## src/rtl/fetch_sequencer.sv

```systemverilog
// fetch_sequencer: owns the PC, reads instruction_memory and queues {pc, inst} in a 2-entry prefetch buffer for decode.
// Latency: start sampled at edge N -> START_ADR on read_adr in N+1 -> out_valid from N+2; redirect at R -> target fetched in R+1.
// Backpressure: out_ready low lets the buffer fill to 2, then fetch stalls; a redirect flushes regardless of out_ready.
// Optional feature macro: FETCH_WRAP_EN (PC wraps to 0 at end of memory instead of draining and halting).

module fetch_sequencer #(
  parameter int ADDR_W    = 32,
  parameter int DATA_W    = 32,
  parameter int MEM_DEPTH = 9,
  parameter int START_ADR = 0
) (
  input  logic              clk,
  input  logic              reset_n,
  input  logic              start,
  output logic [ADDR_W-1:0] read_adr,
  input  logic [DATA_W-1:0] inst_in,
  input  logic              redirect_valid,
  input  logic [ADDR_W-1:0] redirect_adr,
  output logic              out_valid,
  input  logic              out_ready,
  output logic [DATA_W-1:0] out_inst,
  output logic [ADDR_W-1:0] out_pc,
  output logic              busy,
  output logic              halted
);

  localparam logic [ADDR_W-1:0] LIMIT    = ADDR_W'(MEM_DEPTH * 4);
  localparam logic [ADDR_W-1:0] START    = ADDR_W'(START_ADR);
  localparam logic [ADDR_W-1:0] WORD_MSK = ~ADDR_W'(3);

  typedef enum logic [1:0] {
    ST_IDLE  = 2'd0,
    ST_RUN   = 2'd1,
    ST_DRAIN = 2'd2,
    ST_HALT  = 2'd3
  } state_t;

  state_t state_q, state_d;

  logic [ADDR_W-1:0] pc_q, pc_d;
  logic [1:0]        count_q, count_d;

  // Entry 0 is always the head; entry 1 is only meaningful when count_q == 2.
  logic [ADDR_W-1:0] pc0_q, pc0_d, pc1_q, pc1_d;
  logic [DATA_W-1:0] inst0_q, inst0_d, inst1_q, inst1_d;

  logic              redir_act;
  logic              redir_in_range;
  logic [ADDR_W-1:0] redir_tgt;
  logic              start_act;
  logic              pop;
  logic              fetch;
  logic [ADDR_W-1:0] pc_inc;
  logic              pc_end;

  // Decode this cycle's events; a redirect outranks start, push and pop.
  always_comb begin
    redir_tgt      = redirect_adr & WORD_MSK;
    redir_in_range = (redir_tgt < LIMIT);
    redir_act      = redirect_valid && (state_q != ST_IDLE);
    start_act      = start && !redir_act &&
                     ((state_q == ST_IDLE) || (state_q == ST_HALT));
    pop            = (count_q != 2'd0) && out_ready;
    fetch          = (state_q == ST_RUN) && !redir_act &&
                     ((count_q != 2'd2) || pop);
    pc_inc         = pc_q + ADDR_W'(4);
    pc_end         = (pc_inc == LIMIT);
  end

  // FSM state register.
  always_ff @(posedge clk or negedge reset_n) begin
    if (!reset_n) begin
      state_q <= ST_IDLE;
    end else begin
      state_q <= state_d;
    end
  end

  // FSM next-state logic.
  always_comb begin
    state_d = state_q;
    if (redir_act) begin
      if (redir_in_range) begin
        state_d = ST_RUN;
      end else begin
`ifdef FETCH_WRAP_EN
        state_d = ST_RUN;
`else
        // Out-of-range target: RUN winds down, DRAIN/HALT stay put.
        if (state_q == ST_RUN) begin
          state_d = ST_DRAIN;
        end
`endif
      end
    end else begin
      unique case (state_q)
        ST_IDLE: begin
          if (start_act) state_d = ST_RUN;
        end
        ST_RUN: begin
`ifdef FETCH_WRAP_EN
          state_d = ST_RUN;
`else
          if (fetch && pc_end) state_d = ST_DRAIN;
`endif
        end
        ST_DRAIN: begin
          if (count_q == 2'd0) state_d = ST_HALT;
        end
        ST_HALT: begin
          if (start_act) state_d = ST_RUN;
        end
        default: state_d = ST_IDLE;
      endcase
    end
  end

  // FSM outputs and buffer head presentation.
  always_comb begin
    busy      = (state_q == ST_RUN) || (state_q == ST_DRAIN);
    halted    = (state_q == ST_HALT);
    out_valid = (count_q != 2'd0);
    read_adr  = pc_q;
    out_pc    = pc0_q;
    out_inst  = inst0_q;
  end

  // Next PC: redirect target, restart address, or sequential increment.
  always_comb begin
    pc_d = pc_q;
    if (redir_act) begin
      if (redir_in_range) begin
        pc_d = redir_tgt;
      end else begin
`ifdef FETCH_WRAP_EN
        pc_d = '0;
`else
        // Clamp so the PC never points past the end of memory.
        pc_d = LIMIT;
`endif
      end
    end else if (start_act) begin
      pc_d = START;
    end else if (fetch) begin
`ifdef FETCH_WRAP_EN
      pc_d = pc_end ? '0 : pc_inc;
`else
      pc_d = pc_inc;
`endif
    end
  end

  // Prefetch buffer: flush on redirect, otherwise push at tail / pop from head.
  always_comb begin
    count_d = count_q;
    pc0_d   = pc0_q;
    inst0_d = inst0_q;
    pc1_d   = pc1_q;
    inst1_d = inst1_q;
    if (redir_act) begin
      count_d = 2'd0;
    end else begin
      unique case ({fetch, pop})
        2'b10: begin
          if (count_q == 2'd0) begin
            pc0_d   = pc_q;
            inst0_d = inst_in;
          end else begin
            pc1_d   = pc_q;
            inst1_d = inst_in;
          end
          count_d = count_q + 2'd1;
        end
        2'b01: begin
          pc0_d   = pc1_q;
          inst0_d = inst1_q;
          count_d = count_q - 2'd1;
        end
        2'b11: begin
          // Count is unchanged; the new word lands behind whatever remains.
          if (count_q == 2'd1) begin
            pc0_d   = pc_q;
            inst0_d = inst_in;
          end else begin
            pc0_d   = pc1_q;
            inst0_d = inst1_q;
            pc1_d   = pc_q;
            inst1_d = inst_in;
          end
        end
        default: begin
          count_d = count_q;
        end
      endcase
    end
  end

  // PC and buffer registers.
  always_ff @(posedge clk or negedge reset_n) begin
    if (!reset_n) begin
      pc_q    <= START;
      count_q <= 2'd0;
      pc0_q   <= '0;
      inst0_q <= '0;
      pc1_q   <= '0;
      inst1_q <= '0;
    end else begin
      pc_q    <= pc_d;
      count_q <= count_d;
      pc0_q   <= pc0_d;
      inst0_q <= inst0_d;
      pc1_q   <= pc1_d;
      inst1_q <= inst1_d;
    end
  end

  // Structural invariants of the buffer and PC.
  a_count_max: assert property (@(posedge clk) disable iff (!reset_n)
    count_q <= 2'd2);
  a_pc_bound: assert property (@(posedge clk) disable iff (!reset_n)
    pc_q <= LIMIT);
  a_head_stable: assert property (@(posedge clk) disable iff (!reset_n)
    (out_valid && !out_ready && !redir_act) |=> ($stable(out_pc) && $stable(out_inst)));
  a_no_fetch_idle: assert property (@(posedge clk) disable iff (!reset_n)
    (state_q == ST_IDLE) |-> (count_q == 2'd0));

endmodule

```

## config.mk

```make
export PLATFORM = ihp-sg13g2
export DESIGN_NAME = fetch_sequencer
export DESIGN_NICKNAME = d
export VERILOG_FILES = /design/src/rtl/fetch_sequencer.sv
export SDC_FILE = /design/constraint.sdc
export NUM_CORES = 1
export LEC_CHECK = 0
export BUFFER_PORTS_ARGS = -buffer_cell sg13g2_buf_2
export CAP_MARGIN = 0
export CELL_PAD_IN_SITES_DETAIL_PLACEMENT = 0
export CELL_PAD_IN_SITES_GLOBAL_PLACEMENT = 1
export CORE_ASPECT_RATIO = 0.6
export CORE_MARGIN = 17
export CORE_UTILIZATION = 41
export DETAILED_ROUTE_END_ITERATION = 10
export PLACE_DENSITY_LB_ADDON = 0.1
export SYNTH_ARGS = -nofsm -noshare
export SYNTH_HDL_FRONTEND = slang
export SYNTH_SLANG_ARGS = --single-unit
```

## constraint.sdc

```tcl
create_clock -name clk -period 1.3 [get_ports clk]
set_input_delay 0.13 -clock clk [delete_from_list [all_inputs] [get_ports clk]]
set_output_delay 0.13 -clock clk [all_outputs]
set_load 0.03 [all_outputs]
```

==> results of run 1 <==
==> cells in the final DEF, fill, tap and decap left out, types with 2 or more instances in the layout <==
cell,n
tielo,4
buf_4,12
a21oi_1,14
xnor2_1,3
mux2_1,171
and2_1,7
a21o_1,12
buf_2,188
a221oi_1,4
a22oi_1,12
nand2b_1,2
nand2_2,2
nor2_1,23
and4_1,3
nor3_1,9
inv_1,26
nor2b_1,2
a21oi_2,3
or4_1,4
buf_8,55
nand4_1,19
or3_1,3
nand2b_2,2
nand3_1,18
dlygate4sd3_1,33
or2_1,2
nor4_1,13
buf_1,111
nor3_2,3
o21ai_1,53
nor4_2,9
buf_16,16
dfrbpq_2,14
nand2_1,37
dfrbpq_1,144
==> cells in the mapped netlist, drive strengths merged <==
cell type,count,share of area [%]
nand4,19,1.4
xnor2,3,0.30
nor2b,3,0.19
a21oi,17,1.1
and4,4,0.41
buf,67,5.0
inv,24,0.91
a221oi,4,0.41
or2,2,0.13
or3,3,0.27
dfrbpq,158,54
nand3,18,1.1
nor2,24,1.2
nor3,12,0.81
tielo,1,0.051
or4,4,0.41
a21o,13,1.2
nand3b,1,0.089
nand2,39,2.0
o21ai,53,3.4
and2,8,0.52
mux2,171,22
a22oi,12,0.91
nor4,22,1.9
nand2b,4,0.25
and3,1,0.089
==> layer usage <==
metal   global-route usage, %  vias up
Metal5                      0        -
Metal4                      0        4
Metal3                   15.0       80
Metal2                   20.0     3029
Metal1                      -     3292
==> sequential cells by signal (all words and copies together) (netlist names) <==
register	count
inst1_q	32
out_inst	32
state_q	2
out_pc	30
count_q	2
read_adr	30
pc1_q	30
==> power by group <==
group / switching, W / internal [W] / total (W)
logic: 0.00230 / 0.00225 / 0.00456
clock network: 0.00165 / 0.00369 / 0.00535
registers: 0.000533 / 0.00865 / 0.00919
==> critical path, cell delays in order (launching register included) <==
cell	delay [ps]
dfrbpq_2	190
nand4_1	130
buf_2	130
nor4_2	200
buf_2	140
nand3_1	120
or3_1	180
a22oi_1	100
==> per-stage QoR <==
stage                     util, %  area (um2)
after floorplan                 -       14400
after global placement       49.1       16500
after detailed placement     49.1       16500
after CTS                    55.6       18700
after global routing         56.5       19000
final                        56.5       19000
==> what timing repair did <==
action | CTS | global route
pin swaps | 1 | 19
endpoints found under the setup margin | 65 | 98
gates resized for setup | 10 | 25
hold buffers | 33 | 0
setup buffers | 3 | 25
endpoints found under the hold margin | 33 | 0
==> kinds of logic (layout without fill, tap and decap cells) <==
kind of cell,Yosys count,in the layout,synth area share (%)
other,1,4,0.0508
and+or+nand+nor,164,164,10.9
AOI/OAI and AO/OA,99,99,6.92
DFF,158,158,54.2
buffers and inverters,91,441,5.93
xor gates and xnor gates,3,3,0.305
muxes,171,171,21.7
==> final timing paths <==
check	from	to	slack [ps]
setup / recovery	read_adr[9]$_DFFE_PN0P_	read_adr[23]$_DFFE_PN0P_	-30
hold / removal	out_ready	count_q[1]$_DFFE_PN0P_	30
setup reg to reg	read_adr[9]$_DFFE_PN0P_	read_adr[23]$_DFFE_PN0P_	-30
hold reg to reg	pc1_q[12]$_DFFE_PN0P_	pc1_q[12]$_DFFE_PN0P_	280
max in group asynchronous	reset_n	out_pc[12]$_DFFE_PN0P_	780
min in group asynchronous	reset_n	read_adr[20]$_DFFE_PN0P_	50
==> final cells by class <==
| cell class | instances | area [um2] | area share, % |
|---|---|---|---|
| Tie cell | 4 | 29.0 | 0.153 |
| Timing Repair Buffer | 361 | 3710 | 19.5 |
| Sequential cell | 158 | 7770 | 40.9 |
| Clock inverter | 2 | 10.9 | 0.0573 |
| Multi-Input combinational cell | 437 | 5810 | 30.6 |
| Clock buffer | 54 | 1540 | 8.11 |
| Inverter | 24 | 131 | 0.688 |
==> results.toml, run 1 <==
[run_status]
status = "finished, violations left"
violations = "max-fanout violations, negative setup slack"

[worst_setup_path]
reg2regPathDepth = 7
required_ps = 1530
crit_fanout = 4
cp-start-kind = "register"
end_kind = "register"
critical_path_class = "register to register"
arrival_ps = 1570

[logic_synthesis]
yosysSeqAreaShare_pct = 54.2
synth_area_per_cell_um2 = 20.8
yosysWarnings = 1
syn-instance-count = 687
synth_cell_types = 34
syn_area_um2 = 14300
synth-seq-cells = 158

[timing]
setup_slack_ps = -33.1
fin_worst_skew_ps = 14.7
tightest_slew_ps = 363
setup_violations = 1
min_period_ps = 1330
fmax_mhz = 750
hold_viol_final = 0
slew_headroom_pct = 85.5
fin_hold_ws_ps = 26.4
post-route-period-util_pct = 103
slew_violations = 0
drv_fanout = 1
rsz0062_at_grt = "true"
setup_tns_ps = -33.1

[cts]
htree_levels = 5
cts_buffers = 49
cts_tree = "done"
clk_latency_ps = 380
clkTransAtPathRegs_ps = 30
clkSinkCount = 158
clk_path_buf_depth = 3
clock-root-buffer = "buf_8"

[power_and_ir_drop]
power.leakage_nw = 1070
irDropWorstVdd_uv = 10900
power_w = 0.0191
power_density_nw_per_um2 = 1010

[floorplan]
die_w_um = 275
placementRows = 37
dieArea_um2 = 49100
coreArea_um2 = 33600
pin_count = 168
floorplan.initialDensity_pct = 42.5
die_y_um = 179
taps = 0

[drt]
firstDrtPassIters = 5
wl_metal4_um = 315
routed_via_density = 6.16
wire_per_inst_um = 31.1
drc = 0
drt_iter0_markers = 299
routed.top_layer = "Metal5"
wl_metal2_um = 16800
antenna_left = 0
metal3WireLength_um = 15100
wirelength_um = 32300
vias = 6405

[placement]
dp_cells = 923
dp_hpwl_um = 24800
place_congestion = 0.484
port_buffers = 161
pre_cts_ws_ps = -179

[global_routing]
antenna_found_initial = 0
grt-ovfl-total = 0
grt_max_degree = 17
grt.total_usage_pct = 8.60
grt_pass1_wl_um = 48900
grt_pass1_vias = 6893

[worst_hold_path]
hp-class = "primary input to register"
min_path_cells = 4

[run]
maxCapViolations = 0

[cells_and_area]
nets = 1104
stdcell_count = 1040
n_antenna_cell = 0
n_fill_cell = 1775
area_delta_synth_final_pct = 32.9
drive_above_1_share_pct = 29.8
Note: power is estimated with default switching activity, not from simulation.
==> run 2: changes to the inputs <==
- CORE_UTILIZATION: 41 -> 46
- clock period: 1.3 -> 1.5 ns (I/O delays scaled with it)
==> results.toml, run 2 (same netlist as run 1, synthesis figures left out) <==
[run_status]
status = "finished, violations left"
violations = "max-fanout violations"

[timing]
drv_fanout = 1
hold_viol_final = 0
min_period_ps = 1410
setup_violations = 0
post-route-period-util_pct = 93.9
tightest_slew_ps = 340
slew_violations = 0
fin_worst_skew_ps = 11.2
rsz0062_at_grt = "false"
setup_tns_ps = 0
slew_headroom_pct = 86.5
fmax_mhz = 710

[worst_setup_path]
required_ps = 1730
crit_path_top_delay_cell = "nand2b_1"
cp-start-kind = "register"
crit_fanout = 6
arrival_ps = 1640
end_kind = "register"
max_stage_delay_ps = 220
cp_cell_sequence = "nand2b_1 -> nand2b_1 -> nor2_1 -> buf_1 -> buf_1 -> nand4_1 -> a22oi_1"
critical_path_class = "register to register"

[placement]
place_congestion = 0.522
placed_area_um2 = 16100
dp_hpwl_um = 23300
port_buffers = 161

[cells_and_area]
final_common_cell = "buf_2"
n_fill_cell = 1498
final_cell_mix = "188 x buf_2, 171 x mux2_1, 158 x dfrbpq_1, 87 x buf_1, 53 x o21ai_1"
drive_above_1_share_pct = 26.1
regArea_um2 = 7740
multi_input_area_um2 = 5700
n_antenna_cell = 0
area_delta_synth_final_pct = 27.6
nets = 1065
final_cell_area_um2 = 18200

[drt]
routed_via_density = 6.20
antenna_left = 0
drc = 0
vias = 6179
wire_per_inst_um = 30.5
wirelength_um = 30400
firstDrtPassIters = 4
drt_iter0_markers = 251

[global_routing]
grt_pass1_vias = 6764
grt_pass1_wl_um = 47400
grt_max_degree = 17
grt-ovfl-total = 0
antenna_found_initial = 0
grt.total_usage_pct = 9.07

[floorplan]
floorplan.initialDensity_pct = 47.6
dieArea_um2 = 44600
taps = 0
die_w_um = 262
pin_count = 168
coreArea_um2 = 30000
die_y_um = 171
placementRows = 35

[cts]
clock-root-buffer = "buf_8"
cts_tree = "done"
clkTransAtPathRegs_ps = 30
cts_buffers = 49
clkSinkCount = 158
clk_latency_ps = 370
clk_path_buf_depth = 3
htree_levels = 5

[power_and_ir_drop]
power.leakage_nw = 883
irDropWorstVdd_uv = 14300
power_density_nw_per_um2 = 887

[run]
maxCapViolations = 0

[worst_hold_path]
hp-class = "primary input to register"
-- run 2: cell count changes in the layout (fill, tap and decap cells not counted), sizes merged --
cell  previous run  this run
buf            382       338
-- run 2: layer usage --
layer / track usage (%) / up-vias / wire (um)
Metal5: 0 / - / 166
Metal4: 0 / 8 / 508
Metal3: 15.8 / 104 / 14500
Metal2: 21.1 / 2867 / 15300
Metal1: - / 3200 / -
-- run 2: path summary, 6_finish.rpt --
check	start	endpoint	slack, ps	depth (start not counted)
setup / recovery	state_q[1]$_DFFE_PN0P_	read_adr[21]$_DFFE_PN0P_	90	7
hold / removal	redirect_adr[2]	read_adr[2]$_DFFE_PN0P_	60	3
setup reg to reg	state_q[1]$_DFFE_PN0P_	read_adr[21]$_DFFE_PN0P_	90	7
hold reg to reg	pc1_q[5]$_DFFE_PN0P_	pc1_q[5]$_DFFE_PN0P_	280	2
max in group asynchronous	reset_n	out_pc[13]$_DFFE_PN0P_	880	4
min in group asynchronous	reset_n	inst1_q[11]$_DFFE_PN0P_	70	1
-- run 2: timing repair --
item / in CTS / in global routing
hold endpoints to repair: 33 / 0
setup buffers: 0 / 2
hold buffers: 33 / 0
resized for setup: 0 / 3
endpoints found under the setup margin: 0 / 27
-- run 2: per-stage QoR --
step	cells	power, W	setup WS [ps]	hold slack [ps]	util [%]
finish	996	0.0162	90.9	60.6	60.7
global route	996	0.0168	3.04	51.1	60.7
CTS	994	0.0163	1.04	35.5	60.6
detailed placement	910	0.0116	21.6	277	53.7
global placement	910	0.0115	50.8	275	53.7
floorplan	690	0.0103	79.7	247	-
-- run 2: area by class of cell --
cell class                 instances  share of cell area [%]
sequential                       158                    42.5
multi-input combinational        437                    31.3
timing repair buffer             322                    17.1
clock buffer                      49                    8.25
inverter                          24                   0.717
tie                                4                   0.159
clock inverter                     2                  0.0597
-- run 2: worst max-delay path: cells and delay by family, from the launching register on --
kind,cells,cell delay [ps]
AND/OR/NAND/NOR,4,690
flip-flops,1,170
AO/OA/AOI/OAI,1,120
buffers and inverters,2,290
-- run 2: power breakdown --
part           switching (W)  internal (W)  total (W)
registers           0.000460       0.00749    0.00795
logic                0.00189       0.00173    0.00363
clock network        0.00144       0.00316    0.00460
total                0.00379        0.0124     0.0162
